Note: the PDK is modified. The flow below ran on IHP SG13G2 with a modified .lib file, in which the cells' delays, pin capacitances and power were randomly rescaled. The results are therefore not those of the original IHP SG13G2. The other PDK files (.lef, .gds, wire RC) are unchanged.

## config.mk

```make
export PLATFORM = ihp-sg13g2
export DESIGN_NAME = evm_multi
export DESIGN_NICKNAME = d
export VERILOG_FILES = /design/src/rtl/evm_pkg.sv /design/src/rtl/evm_winner_scan.sv /design/src/rtl/evm_multi.sv
export SDC_FILE = /design/constraint.sdc
export NUM_CORES = 1
export LEC_CHECK = 0
export BUFFER_PORTS_ARGS = -buffer_cell sg13g2_buf_4
export CORE_UTILIZATION = 35
export DETAILED_ROUTE_END_ITERATION = 7
export HOLD_SLACK_MARGIN = 0.08
export LIB_FILES = /design/modified/sg13g2_stdcell_typ_1p20V_25C.lib
export PLACE_DENSITY_LB_ADDON = 0.25
export SETUP_SLACK_MARGIN = 0.3
export SYNTH_ARGS = -nofsm -noshare
export SYNTH_HDL_FRONTEND = slang
export SYNTH_SLANG_ARGS = --single-unit
```

## constraint.sdc

```tcl
create_clock -name clk -period 2.56 [get_ports clk]
set_input_delay 0.512 -clock clk [delete_from_list [all_inputs] [get_ports clk]]
set_output_delay 0.512 -clock clk [all_outputs]
set_load 0.005 [all_outputs]
```

## src/rtl/evm_pkg.sv

```systemverilog
// Shared definitions for the N-candidate EVM: state codes and small vote helpers.
// Pure declarations, no timing; imported by the controller and the winner scan.
package evm_pkg;

  typedef logic [2:0] state_t;

  localparam state_t ST_IDLE      = 3'd0;
  localparam state_t ST_WAIT_CAND = 3'd1;
  localparam state_t ST_WAIT_VOTE = 3'd2;
  localparam state_t ST_VOTED     = 3'd3;
  localparam state_t ST_TALLY     = 3'd4;
  localparam state_t ST_DONE      = 3'd5;

  // Widest vote vector supported (NUM_CAND <= 15 fits with room to spare).
  localparam int MAX_CAND = 16;

  function automatic logic is_onehot(input logic [MAX_CAND-1:0] v);
    return (v != '0) && ((v & (v - 16'd1)) == '0);
  endfunction

  function automatic logic [4:0] name_of(input logic [3:0] idx);
    return {1'b0, idx} + 5'd1;
  endfunction

endpackage

```

## src/rtl/evm_winner_scan.sv

```systemverilog
// Sequential arg-max over the vote counters, one index per cycle.
// Start pulse begins a scan of exactly NUM_CAND cycles; o_done marks the last one.
module evm_winner_scan
  import evm_pkg::*;
#(
  parameter int NUM_CAND = 8,
  parameter int WIDTH    = 8,
  parameter int IW       = $clog2(NUM_CAND)
) (
  input  logic             clk,
  input  logic             rst,
  input  logic             i_clear,
  input  logic             i_start,
  input  logic [WIDTH-1:0] i_val,
  output logic [IW-1:0]    o_idx,
  output logic             o_busy,
  output logic             o_done,
  output logic [WIDTH-1:0] o_max,
  output logic [IW-1:0]    o_win,
  output logic             o_tie
);

  logic [IW-1:0]    r_idx;
  logic             r_busy;
  logic [WIDTH-1:0] r_max;
  logic [IW-1:0]    r_win;
  logic             r_tie;

  assign o_idx  = r_idx;
  assign o_busy = r_busy;
  assign o_done = r_busy && (r_idx == IW'(NUM_CAND - 1));
  assign o_max  = r_max;
  assign o_win  = r_win;
  assign o_tie  = r_tie;

  // Max starts at 0, so an all-zero tally ends with the tie flag set.
  always_ff @(posedge clk or posedge rst) begin
    if (rst) begin
      r_idx  <= '0;
      r_busy <= 1'b0;
      r_max  <= '0;
      r_win  <= '0;
      r_tie  <= 1'b0;
    end else if (i_clear || i_start) begin
      r_idx  <= '0;
      r_busy <= i_start && !i_clear;
      r_max  <= '0;
      r_win  <= '0;
      r_tie  <= 1'b0;
    end else if (r_busy) begin
      if (i_val > r_max) begin
        r_max <= i_val;
        r_win <= r_idx;
        r_tie <= 1'b0;
      end else if (i_val == r_max) begin
        r_tie <= 1'b1;
      end
      if (o_done) r_busy <= 1'b0;
      else        r_idx  <= r_idx + IW'(1);
    end
  end

endmodule

```

## src/rtl/evm_multi.sv

```systemverilog
// N-candidate EVM controller: vote FSM, idle timer, saturating counters, result display.
// Votes register one cycle after acceptance; tally takes NUM_CAND cycles before DONE.
module evm_multi
  import evm_pkg::*;
#(
  parameter  int NUM_CAND = 8,
  parameter  int WIDTH    = 8,
  parameter  int TIMEOUT  = 100,
  localparam int IW       = $clog2(NUM_CAND),
  localparam int NW       = $clog2(NUM_CAND + 1),
  localparam int TW       = $clog2(TIMEOUT + 1)
) (
  input  logic                clk,
  input  logic                rst,
  input  logic                i_switch_on_evm,
  input  logic                i_candidate_ready,
  input  logic [NUM_CAND-1:0] i_vote,
  input  logic                i_voting_session_done,
  input  logic [IW-1:0]       i_display_sel,
  input  logic                i_display_winner,
  output logic [NW-1:0]       o_candidate_name,
  output logic [WIDTH-1:0]    o_results,
  output logic                o_invalid_results,
  output logic                o_voting_in_progress,
  output logic                o_voting_done,
  output logic                o_tally_busy,
  output logic                o_vote_rejected,
  output logic                o_overflow
);

  state_t           r_state;
  state_t           w_next;
  logic [TW-1:0]    r_timer;
  logic [WIDTH-1:0] r_count [NUM_CAND];
  logic [IW-1:0]    r_sel;
  logic             r_overflow;

  logic             w_onehot, w_multi, w_accept, w_tmo, w_wait, w_start;
  logic [IW-1:0]    w_vote_idx;
  logic [IW-1:0]    w_scan_idx, w_win;
  logic             w_scan_busy, w_scan_done, w_tie;
  logic [WIDTH-1:0] w_scan_val, w_max;

  assign w_onehot = is_onehot(MAX_CAND'(i_vote));
  assign w_multi  = (i_vote != '0) && !w_onehot;
  assign w_accept = w_onehot && !i_candidate_ready;
  assign w_tmo    = (r_timer == TW'(TIMEOUT));
  assign w_wait   = (r_state == ST_WAIT_CAND) || (r_state == ST_WAIT_VOTE);

  always_comb begin
    w_vote_idx = '0;
    for (int i = 0; i < NUM_CAND; i++)
      if (i_vote[i]) w_vote_idx = IW'(i);
  end

  always_comb begin
    w_next = r_state;
    case (r_state)
      ST_IDLE:      w_next = ST_WAIT_CAND;
      ST_WAIT_CAND: if (i_candidate_ready)          w_next = ST_WAIT_VOTE;
                    else if (i_voting_session_done) w_next = ST_TALLY;
                    else if (w_tmo)                 w_next = ST_TALLY;
      ST_WAIT_VOTE: if (w_accept)                   w_next = ST_VOTED;
                    else if (!w_multi && w_tmo)     w_next = ST_WAIT_CAND;
      ST_VOTED:     w_next = i_candidate_ready ? ST_WAIT_VOTE : ST_WAIT_CAND;
      ST_TALLY:     if (w_scan_done)                w_next = ST_DONE;
      ST_DONE:      w_next = ST_DONE;
      default:      w_next = ST_IDLE;
    endcase
    if (!i_switch_on_evm) w_next = ST_IDLE;
  end

  assign w_start = (w_next == ST_TALLY) && (r_state != ST_TALLY);

  // Every state change clears the timer; it saturates so a late multi-hot cannot wrap it.
  always_ff @(posedge clk or posedge rst) begin
    if (rst) begin
      r_state <= ST_IDLE;
      r_timer <= '0;
    end else begin
      r_state <= w_next;
      if (w_next != r_state)   r_timer <= '0;
      else if (w_wait && !w_tmo) r_timer <= r_timer + TW'(1);
    end
  end

  always_ff @(posedge clk or posedge rst) begin
    if (rst) begin
      for (int i = 0; i < NUM_CAND; i++) r_count[i] <= '0;
      r_sel      <= '0;
      r_overflow <= 1'b0;
    end else if (!i_switch_on_evm) begin
      for (int i = 0; i < NUM_CAND; i++) r_count[i] <= '0;
      r_sel      <= '0;
      r_overflow <= 1'b0;
    end else if (r_state == ST_IDLE) begin
      for (int i = 0; i < NUM_CAND; i++) r_count[i] <= '0;
    end else begin
      if (r_state == ST_WAIT_VOTE && w_accept) r_sel <= w_vote_idx;
      if (r_state == ST_VOTED) begin
        if (r_count[r_sel] == '1) r_overflow <= 1'b1;
        else                      r_count[r_sel] <= r_count[r_sel] + WIDTH'(1);
      end
    end
  end

  assign w_scan_val = w_scan_busy ? r_count[w_scan_idx] : '0;

  evm_winner_scan #(
    .NUM_CAND (NUM_CAND),
    .WIDTH    (WIDTH),
    .IW       (IW)
  ) u_scan (
    .clk     (clk),
    .rst     (rst),
    .i_clear (!i_switch_on_evm),
    .i_start (w_start),
    .i_val   (w_scan_val),
    .o_idx   (w_scan_idx),
    .o_busy  (w_scan_busy),
    .o_done  (w_scan_done),
    .o_max   (w_max),
    .o_win   (w_win),
    .o_tie   (w_tie)
  );

  always_comb begin
    o_candidate_name  = '0;
    o_results         = '0;
    o_invalid_results = 1'b0;
    if (r_state == ST_DONE) begin
      o_invalid_results = w_tie;
      if (i_display_winner) begin
        if (!w_tie) begin
          o_candidate_name = NW'(name_of(4'(w_win)));
          o_results        = w_max;
        end
      end else if (NW'(i_display_sel) < NW'(NUM_CAND)) begin
        o_candidate_name = NW'(name_of(4'(i_display_sel)));
        o_results        = r_count[i_display_sel];
      end
    end
  end

  assign o_voting_in_progress = (r_state == ST_WAIT_VOTE);
  assign o_voting_done        = (r_state == ST_DONE);
  assign o_tally_busy         = (r_state == ST_TALLY);
  assign o_vote_rejected      = i_switch_on_evm && (r_state == ST_WAIT_VOTE) && w_multi;
  assign o_overflow           = r_overflow;

endmodule

```

## ihp-sg13g2_excerpts/config.mk

```make
# From ihp-sg13g2/config.mk (excerpt)
# The design's config.mk overrides what is set with ?=.
export DONT_USE_CELLS += \
sg13g2_lgcp_1 \
sg13g2_sighold \
sg13g2_slgcp_1 \
sg13g2_dfrbp_2
export IO_PLACER_V ?= Metal2
export IO_PLACER_H ?= Metal3
export MIN_ROUTING_LAYER    ?= Metal2
export MAX_ROUTING_LAYER    ?= Metal5
```

## ihp-sg13g2_excerpts/tech.lef

```lef
# From ihp-sg13g2/lef/sg13g2_tech.lef (excerpt)
LAYER Metal2
  TYPE ROUTING ;
  DIRECTION VERTICAL ;
  PITCH 0.48 ;
  WIDTH 0.20 ;
END Metal2
LAYER Metal3
  TYPE ROUTING ;
  DIRECTION HORIZONTAL ;
  PITCH 0.42 ;
  WIDTH 0.20 ;
END Metal3
LAYER Metal4
  TYPE ROUTING ;
  DIRECTION VERTICAL ;
  PITCH 0.48 ;
  WIDTH 0.20 ;
END Metal4
LAYER Metal5
  TYPE ROUTING ;
  DIRECTION HORIZONTAL ;
  PITCH 0.42 ;
  WIDTH 0.20 ;
END Metal5
# From ihp-sg13g2/lef/sg13g2_stdcell.lef (excerpt)
SITE CoreSite
  CLASS CORE ;
  SIZE 0.48 BY 3.78 ;
END CoreSite
```

## ihp-sg13g2_excerpts/setRC.tcl

```tcl
# From ihp-sg13g2/setRC.tcl (excerpt)
# Resistance in kohm and capacitance in pF, per um of wire. Final timing uses extracted values instead.
set_layer_rc -layer Metal2 -resistance 2.53519E-03 -capacitance 1.69121E-04
set_layer_rc -layer Metal3 -resistance 1.54329E-03 -capacitance 1.82832E-04
set_layer_rc -layer Metal4 -resistance 6.31424E-04 -capacitance 1.66454E-04
set_layer_rc -layer Metal5 -resistance 6.84051E-04 -capacitance 8.57431E-05
set_wire_rc -signal -resistance 2.07259E-03 -capacitance 1.73072E-04
set_wire_rc -clock -resistance 2.48603E-03 -capacitance 1.44812E-04
```

## ihp-sg13g2_excerpts/modified/cells.lib

```liberty
/* modified .lib: these are not the original PDK's values */
/* Excerpt of the modified library that the flow read. It holds, for a selection of cell families,
   the type with the most instances after synthesis. It also covers part of the worst setup path
   after synthesis. Delay tables are given for some arcs of that path, cut to the rows and columns
   near its slews and loads. Of an arc's conditions, only those that set its delay on the path are
   kept. Further tables are examples, with their first few index points only. Other cells,
   attributes and tables are omitted. */
/* /design/modified/sg13g2_stdcell_typ_1p20V_25C.lib (modified) */
library (sg13g2_stdcell_typ_1p20V_25C) {
  delay_model : table_lookup;
  capacitive_load_unit (1,pf);
  leakage_power_unit : "1pW";
  time_unit : "1ns";
  voltage_unit : "1V";
  nom_voltage : 1.2;
  power_lut_template (POWER_7x7ds1) {
    variable_1 : input_transition_time;
    variable_2 : total_output_net_capacitance;
  }
  lu_table_template (TIMING_DELAY_7x7ds1) {
    variable_1 : input_net_transition;
    variable_2 : total_output_net_capacitance;
  }
  power_lut_template (passive_POWER_7x1ds1) {
    variable_1 : input_transition_time;
  }
  cell (sg13g2_a21oi_1) {
    area : 9.072;
    cell_leakage_power : 96.1607;
    pin (Y) {
      direction : "output";
      function : "!((A1*A2)+B1)";
    }
    pin (A1) {
      direction : "input";
      capacitance : 0.00313448;
    }
    pin (A2) {
      direction : "input";
      capacitance : 0.00317147;
    }
    pin (B1) {
      direction : "input";
      capacitance : 0.00299342;
    }
  }
  cell (sg13g2_a22oi_1) {
    area : 10.8486;
    pin (Y) {
      direction : "output";
      function : "!((A1*A2)+(B1*B2))";
      timing () {
        related_pin : "B1";
        timing_sense : negative_unate;
        timing_type : combinational;
        when : "(A1 * !A2)";
        cell_rise (TIMING_DELAY_7x7ds1) {
          index_1 ("0.0186, 0.0966");
          index_2 ("0.001, 0.0234, 0.039");
          values ( \
            "0.0399085, 0.132499, 0.19564", \
            "0.0613155, 0.157659, 0.220995" \
          );
        }
      }
    }
    pin (A1) {
      direction : "input";
      capacitance : 0.00322775;
    }
    pin (A2) {
      direction : "input";
      capacitance : 0.00321952;
    }
    pin (B1) {
      direction : "input";
      capacitance : 0.00315938;
    }
    pin (B2) {
      direction : "input";
      capacitance : 0.00313601;
    }
  }
  cell (sg13g2_and2_1) {
    area : 9.072;
    cell_leakage_power : 148.619;
    pin (X) {
      direction : "output";
      function : "(A*B)";
      timing () {
        related_pin : "A";
        timing_sense : positive_unate;
        timing_type : combinational;
        cell_rise (TIMING_DELAY_7x7ds1) {
          index_1 ("0.0186, 0.0966, 0.174");
          index_2 ("0.001, 0.0234, 0.039");
          values ( \
            "0.053038, 0.108066, 0.143028", \
            "0.0787898, 0.134596, 0.169498", \
            "0.0956888, 0.152156, 0.187238" \
          );
        }
      }
    }
    pin (A) {
      direction : "input";
      capacitance : 0.00274596;
    }
    pin (B) {
      direction : "input";
      capacitance : 0.00273901;
    }
  }
  cell (sg13g2_buf_1) {
    area : 7.2576;
    cell_leakage_power : 134.587;
    pin (X) {
      direction : "output";
      function : "A";
      timing () {
        related_pin : "A";
        timing_sense : positive_unate;
        timing_type : combinational;
        cell_rise (TIMING_DELAY_7x7ds1) {
          index_1 ("0.0186, 0.0966, 0.174, 0.3294");
          index_2 ("0.039, 0.0648, 0.108");
          values ( \
            "0.127113, 0.184655, 0.280775", \
            "0.1543, 0.211752, 0.308019", \
            "0.171474, 0.229023, 0.325162", \
            "0.196949, 0.254238, 0.350263" \
          );
        }
      }
    }
    pin (A) {
      direction : "input";
      capacitance : 0.00264817;
    }
  }
  cell (sg13g2_dfrbpq_1) {
    area : 48.9888;
    cell_leakage_power : 413.518;
    pin (Q) {
      direction : "output";
      function : "IQ";
      timing () {
        related_pin : "CLK";
        timing_sense : non_unate;
        timing_type : rising_edge;
        cell_rise (TIMING_DELAY_7x7ds1) {
          index_1 ("0.0186, 0.0966, 0.174");
          index_2 ("0.001, 0.0234");
          values ( \
            "0.107855, 0.152874", \
            "0.133779, 0.179194", \
            "0.151491, 0.196822" \
          );
        }
      }
    }
    pin (CLK) {
      direction : "input";
      capacitance : 0.00299125;
      internal_power () {
        rise_power (passive_POWER_7x1ds1) {
          index_1 ("0.0186, 0.0966, 0.174");
          values ( \
            "0.00916884, 0.00884821, 0.00887013" \
          );
        }
      }
    }
    pin (D) {
      direction : "input";
      capacitance : 0.00153319;
    }
    pin (RESET_B) {
      direction : "input";
      capacitance : 0.00549359;
    }
    ff (IQ,IQN) {
      clear : "RESET_B'";
      clocked_on : "CLK";
      next_state : "D";
    }
  }
  cell (sg13g2_inv_1) {
    area : 5.4432;
    cell_leakage_power : 66.7834;
    pin (Y) {
      direction : "output";
      function : "!(A)";
      timing () {
        related_pin : "A";
        timing_sense : negative_unate;
        timing_type : combinational;
        cell_rise (TIMING_DELAY_7x7ds1) {
          index_1 ("0.0186, 0.0966, 0.174");
          index_2 ("0.001, 0.0234, 0.039");
          values ( \
            "0.01748, 0.0721624, 0.108916", \
            "0.0338584, 0.108272, 0.146491", \
            "0.0420404, 0.136876, 0.179551" \
          );
        }
      }
    }
    pin (A) {
      direction : "input";
      capacitance : 0.0029248;
    }
  }
  cell (sg13g2_mux2_1) {
    area : 18.144;
    cell_leakage_power : 406.459;
    pin (X) {
      direction : "output";
      function : "(!S*A0)+(S*A1)";
      timing () {
        related_pin : "A0";
        timing_sense : positive_unate;
        timing_type : combinational;
        cell_fall (TIMING_DELAY_7x7ds1) {
          index_1 ("0.0186, 0.0966");
          index_2 ("0.001, 0.0234");
          values ( \
            "0.0485927, 0.085808", \
            "0.0643915, 0.102152" \
          );
        }
      }
      internal_power () {
        related_pin : "S";
        rise_power (POWER_7x7ds1) {
          index_1 ("0.0186, 0.0966");
          index_2 ("0.001, 0.0234");
          values ( \
            "0.00735218, 0.00766047", \
            "0.0072782, 0.00757085" \
          );
        }
      }
    }
    pin (A0) {
      direction : "input";
      capacitance : 0.00289177;
    }
    pin (A1) {
      direction : "input";
      capacitance : 0.00299999;
    }
    pin (S) {
      direction : "input";
      capacitance : 0.00525232;
    }
  }
  cell (sg13g2_mux4_1) {
    area : 38.1024;
    pin (X) {
      direction : "output";
      function : "(A0*(!S0*!S1))+(A1*(S0*!S1))+(A2*(!S0*S1))+(A3*(S0*S1))";
      timing () {
        related_pin : "S1";
        timing_sense : negative_unate;
        timing_type : combinational;
        when : "(A1 * !A3 * S0)";
        cell_fall (TIMING_DELAY_7x7ds1) {
          index_1 ("0.0966, 0.174");
          index_2 ("0.001, 0.0234");
          values ( \
            "0.0707935, 0.110284", \
            "0.081844, 0.120919" \
          );
        }
      }
    }
    pin (A0) {
      direction : "input";
      capacitance : 0.0028937;
    }
    pin (A1) {
      direction : "input";
      capacitance : 0.00287013;
    }
    pin (A2) {
      direction : "input";
      capacitance : 0.00289229;
    }
    pin (A3) {
      direction : "input";
      capacitance : 0.00295652;
    }
    pin (S0) {
      direction : "input";
      capacitance : 0.00857873;
    }
    pin (S1) {
      direction : "input";
      capacitance : 0.00521877;
    }
  }
  cell (sg13g2_nand3_1) {
    area : 9.072;
    cell_leakage_power : 88.0566;
    pin (Y) {
      direction : "output";
      function : "!(A*B*C)";
      timing () {
        related_pin : "A";
        timing_sense : negative_unate;
        timing_type : combinational;
        cell_rise (TIMING_DELAY_7x7ds1) {
          index_1 ("0.0186, 0.0966, 0.174");
          index_2 ("0.001, 0.0234, 0.039");
          values ( \
            "0.0207511, 0.0724036, 0.107427", \
            "0.0399283, 0.107218, 0.143368", \
            "0.0494444, 0.134884, 0.175199" \
          );
        }
      }
      internal_power () {
        related_pin : "C";
        rise_power (POWER_7x7ds1) {
          index_1 ("0.0186, 0.0966");
          index_2 ("0.001, 0.0234");
          values ( \
            "0.00132717, 0.0013339", \
            "0.00120736, 0.00127369" \
          );
        }
      }
    }
    pin (A) {
      direction : "input";
      capacitance : 0.0025054;
    }
    pin (B) {
      direction : "input";
      capacitance : 0.00261826;
    }
    pin (C) {
      direction : "input";
      capacitance : 0.00259188;
    }
  }
  cell (sg13g2_nor2_1) {
    area : 7.2576;
    cell_leakage_power : 84.582;
    pin (Y) {
      direction : "output";
      function : "!(A+B)";
      timing () {
        related_pin : "B";
        timing_sense : negative_unate;
        timing_type : combinational;
        cell_fall (TIMING_DELAY_7x7ds1) {
          index_1 ("0.0186, 0.0966");
          index_2 ("0.001, 0.0234");
          values ( \
            "0.0162346, 0.054568", \
            "0.0319654, 0.0886379" \
          );
        }
      }
    }
    pin (A) {
      direction : "input";
      capacitance : 0.00285824;
    }
    pin (B) {
      direction : "input";
      capacitance : 0.00274392;
    }
  }
  cell (sg13g2_o21ai_1) {
    area : 9.072;
    cell_leakage_power : 214.022;
    pin (Y) {
      direction : "output";
      function : "!((A1+A2)*B1)";
      timing () {
        related_pin : "A1";
        timing_sense : negative_unate;
        timing_type : combinational;
        cell_rise (TIMING_DELAY_7x7ds1) {
          index_1 ("0.0186, 0.0966, 0.174");
          index_2 ("0.001, 0.0234");
          values ( \
            "0.0581521, 0.194555", \
            "0.082953, 0.222748", \
            "0.0990791, 0.246876" \
          );
        }
      }
    }
    pin (A1) {
      direction : "input";
      capacitance : 0.00320297;
    }
    pin (A2) {
      direction : "input";
      capacitance : 0.00317357;
    }
    pin (B1) {
      direction : "input";
      capacitance : 0.00304915;
    }
  }
  cell (sg13g2_or2_1) {
    area : 9.072;
    cell_leakage_power : 111.448;
    pin (X) {
      direction : "output";
      function : "(A+B)";
      timing () {
        related_pin : "A";
        timing_sense : positive_unate;
        timing_type : combinational;
        cell_rise (TIMING_DELAY_7x7ds1) {
          index_1 ("0.0186, 0.0966, 0.174");
          index_2 ("0.001, 0.0234, 0.039");
          values ( \
            "0.043966, 0.095426, 0.129304", \
            "0.0729537, 0.124822, 0.158741", \
            "0.0916477, 0.144194, 0.178081" \
          );
        }
      }
    }
    pin (A) {
      direction : "input";
      capacitance : 0.00288844;
    }
    pin (B) {
      direction : "input";
      capacitance : 0.00268763;
    }
  }
  cell (sg13g2_xnor2_1) {
    area : 14.5152;
    cell_leakage_power : 278.517;
    pin (Y) {
      direction : "output";
      function : "!(A^B)";
      timing () {
        related_pin : "A";
        timing_sense : non_unate;
        timing_type : combinational;
        cell_rise (TIMING_DELAY_7x7ds1) {
          index_1 ("0.0186, 0.0966, 0.174");
          index_2 ("0.001, 0.0234, 0.039");
          values ( \
            "0.0495005, 0.169638, 0.251476", \
            "0.0745634, 0.198911, 0.28108", \
            "0.090133, 0.224194, 0.307073" \
          );
        }
      }
    }
    pin (A) {
      direction : "input";
      capacitance : 0.00449743;
    }
    pin (B) {
      direction : "input";
      capacitance : 0.00407065;
    }
  }
}
```

# results with the modified .lib
# [Use of the excerpt's cells after synthesis]
[synth_cells_by_type] cell_type="dfrbpq_1" n=94 area_um2=4604.9
[synth_cells_by_type] cell_type="nand3_1" n=60 area_um2=544.3
[synth_cells_by_type] cell_type="nor2_1" n=54 area_um2=391.9
[synth_cells_by_type] cell_type="mux2_1" n=50 area_um2=907.2
[synth_cells_by_type] cell_type="o21ai_1" n=45 area_um2=408.2
[synth_cells_by_type] cell_type="a21oi_1" n=40 area_um2=362.9
[synth_cells_by_type] cell_type="buf_1" n=33 area_um2=239.5
[synth_cells_by_type] cell_type="mux4_1" n=32 area_um2=1219.3
[synth_cells_by_type] cell_type="a22oi_1" n=32 area_um2=347.2
[synth_cells_by_type] cell_type="inv_1" n=30 area_um2=163.3
[synth_cells_by_type] cell_type="and2_1" n=28 area_um2=254.0
[synth_cells_by_type] cell_type="or2_1" n=14 area_um2=127.0
[synth_cells_by_type] cell_type="xnor2_1" n=10 area_um2=145.2
[synth_cells_by_type] cell_type="types not in the excerpt (24)" n=192 area_um2=2224.5
[synth_cells_by_type] cell_type="total" n=714 area_um2=11939.4

# [Cell delays on the worst setup path before layout]
# Ideal clock, no wire load.
[synth_path_start] path_kind="input-to-output" port_arrival_ns=0.5120
[synth_path_arcs] cell_type="buf_1" pins="A->X" edges="rise->rise" input_slew_ns=0.0000 fanout=9 load_pF=0.0795 cell_delay_ns=0.2110
[synth_path_arcs] cell_type="buf_1" pins="A->X" edges="rise->rise" input_slew_ns=0.2642 fanout=10 load_pF=0.0495 cell_delay_ns=0.2095
[synth_path_arcs] cell_type="mux4_1" pins="S1->X" edges="rise->fall" input_slew_ns=0.1678 fanout=1 load_pF=0.0028 cell_delay_ns=0.0842
[synth_path_arcs] cell_type="mux2_1" pins="A0->X" edges="fall->fall" input_slew_ns=0.0218 fanout=1 load_pF=0.0030 cell_delay_ns=0.0526
[synth_path_arcs] cell_type="a22oi_1" pins="B1->Y" edges="fall->rise" input_slew_ns=0.0176 fanout=1 load_pF=0.0028 cell_delay_ns=0.0471
[synth_path_arcs] cell_type="nor2_1" pins="B->Y" edges="rise->fall" input_slew_ns=0.0461 fanout=1 load_pF=0.0050 cell_delay_ns=0.0298
[synth_capture] arrival_time_ns=1.1462 t_required_ns=2.0480 slack_ns=0.9018

# results with the modified .lib
==> flow_metrics.tcl <==
set metrics [dict create \
    yosysTopAreaCell "dfrbpq_1" \
    wl_metal4_mm 1.032 \
    critical_path.max_fanout 8 \
    rsz0062_at_grt "false" \
    synth_fp_nets 731 \
    totalWireLength_mm 26.63 \
    taps 0 \
    min_period_ps 1944 \
    wl_metal2_mm 13.39 \
    clkLatencyLatePin_ps 260 \
    syn2layout_area_growth_pct 7.188 \
    grt_pass1_wl_mm 41.33 \
    antenna_cells 0 \
    rows 48 \
    fmax_mhz 514.5 \
    tightest_slew_ps 401.2 \
    place_area_mm2 0.01203 \
    cts_sinks 94 \
    port_buffers 34 \
    synthCells 714 \
    ys_seq_area_share_pct 38.57 \
    cts_setup_buffers 0 \
    nets 785 \
    vias_per_cell 7.393 \
    fin_skew_ps 13.94 \
    cp.arrival_ps 2130 \
    ys_ff_latch 94 \
    fin_crit_sh_pct 75.93 \
    tns_ps 0 \
    syn_avg_cell_area_um2 16.72 \
    drv_fanout 1 \
    cts_buffers 17 \
    final_cell_mix "dfrbpq_1 (94), buf_1 (66), nand3_1 (60)" \
    drtPass1Iterations 4 \
    drt_iter0_markers 356 \
    clkTransAtPathRegs_ps 20 \
    drive_gt1_share_pct 9.115 \
    track_usage_pct 7.566 \
    worstSetupPathType "register to register" \
    crit_path_end_kind "register" \
    synth_compound_area_share_pct 11.13 \
    synthMuxAreaShare_pct 17.81 \
    die_h_um 219.7 \
    initial_core_util_pct 35.70 \
    coreArea_mm2 0.03344 \
    p_per_area_mw_per_mm2 253.9 \
    ys_types 37 \
    relSlewSlack_pct 84.00 \
    grt_antenna_before_repair 0 \
    violations "fanout limit" \
    hold_slack_ps 203.8 \
    cts_buffer_depth 2 \
    die_x_um 219.7 \
    maxCapViolCount 0 \
    p_total_mw 3.250 \
    yosys-top-cells-area "dfrbpq_1 (39%), mux4_1 (10%), mux2_1 (7.6%), nand3_1 (4.6%), o21ai_1 (3.4%)" \
    cts_resized 0 \
    synth_xor_area_share_pct 2.067 \
    hpwl_mm 20.79 \
    io-pin-count 35 \
    ys.flop_type "dfrbpq_1" \
    die-area_mm2 0.04827 \
    maxSlewViolCount 0 \
    yosys_warnings 1 \
    cts_max_level 4 \
    cp.required_ps 2740 \
    clk_root_buffer_cell "buf_8" \
    status "finished, violations left" \
    vdd_drop_max_mv 3.462 \
    synth_comb_area_leader "simple AND/OR/NAND/NOR gates" \
    p_leak_nw 1267 \
    ant_nets 0 \
    synthesis.area_mm2 0.01194 \
    cts_hold_buf 0 \
    dr_wl_metal3_mm 12.19 \
    grt_overflow 0 \
    place_congestion 0.5165 \
    critPathLaunchType "register" \
    post-route-drc-count 0 \
    vias 5678 \
    synth_simple_gate_area_share_pct 21.35 \
    fin_area_mm2 0.01280 \
    synth_top_area_share_pct 38.57 \
    routedWlPerCell_um 34.67 \
    grt_max_degree 17 \
    grt_pass1_vias 5861 \
    setup_viol 0 \
    hp-class "register to register" \
    hold_viol 0 \
    layout_commonest_cell "dfrbpq_1" \
    cts_tree "done" \
]
==> report_power, final <==
part           switching, mW  internal (mW)
sequential            0.0125           1.67
combinational          0.133         0.0894
clock                  0.518          0.825
total                  0.664           2.58
==> cells in the mapped netlist, types with 10 or more instances <==
| library cell | number |
|---|---|
| nand3_1 | 60 |
| buf_1 | 33 |
| or2_1 | 14 |
| nor3_1 | 12 |
| nor2b_1 | 15 |
| xnor2_1 | 10 |
| and2_1 | 28 |
| buf_8 | 17 |
| o21ai_1 | 45 |
| nor2_1 | 54 |
| inv_1 | 30 |
| a221oi_1 | 11 |
| mux4_1 | 32 |
| a21oi_1 | 40 |
| a22oi_1 | 32 |
| buf_2 | 10 |
| mux2_1 | 50 |
| dfrbpq_1 | 94 |
| nand2b_1 | 15 |
| nand2_1 | 55 |
==> layer usage <==
layer   up-vias  part of all wire [%]  track usage, %
Metal5        -                 0.090               0
Metal2     2752                    50           18.63
Metal3      178                    46           12.27
Metal4        2                   3.9               0
Metal1     2746                     -               -
==> registers in the layout (all words and copies together) (netlist names) <==
register       count
o_overflow         1
r_count           64
r_sel              3
r_state            3
r_timer            7
u_scan.o_busy      1
u_scan.o_idx       3
u_scan.o_max       8
u_scan.o_tie       1
u_scan.o_win       3
==> cell type report <==
cell class | instances | area (µm²)
Clock buffer | 19 | 767.5
Fill cell | 2097 | 20640
Inverter | 31 | 174.2
Multi-Input combinational cell | 521 | 6252
Sequential cell | 94 | 4605
Timing Repair Buffer | 103 | 999.7
==> critical path, cell delays in order, from the launching register on <==
cell	delay, ps
dfrbpq_1	130
buf_1	100
buf_1	150
nor2_2	110
a22oi_1	50
or2_1	90
a221oi_1	200
nand4_1	230
or2_1	140
buf_1	120
buf_1	130
nand2_1	90
buf_1	170
mux2_1	100
and2_1	60
==> worst paths after layout <==
path,start,to,slack (ps),cells past startpoint
max,r_sel[1],r_count[32],620,14
min,o_overflow,o_overflow,200,2
max reg2reg,r_sel[1],r_count[32],620,14
min reg2reg,o_overflow,o_overflow,200,2
max in group asynchronous,rst,r_count[34],1430,5
min in group asynchronous,rst,r_count[62],510,2
==> logic make-up after synthesis <==
group                     after synthesis
muxes                                  82
DFF                                    94
AOI/OAI and AO/OA                     132
xor gates and xnor gates               17
and+or+nand+nor                       290
buffers and inverters                  99
==> through the flow <==
| step | util (%) | instances | worst slack (ps) |
|---|---|---|---|
| detailed placement | 35.98 | 749 | 630.0 |
| finish | 38.27 | 768 | 616.2 |
| global route | 38.27 | 768 | 450.0 |
| global placement | 35.98 | 749 | 724.9 |
| CTS | 38.27 | 768 | 625.6 |
| floorplan | - | 714 | 496.3 |
(Power assumes the default switching activity.)
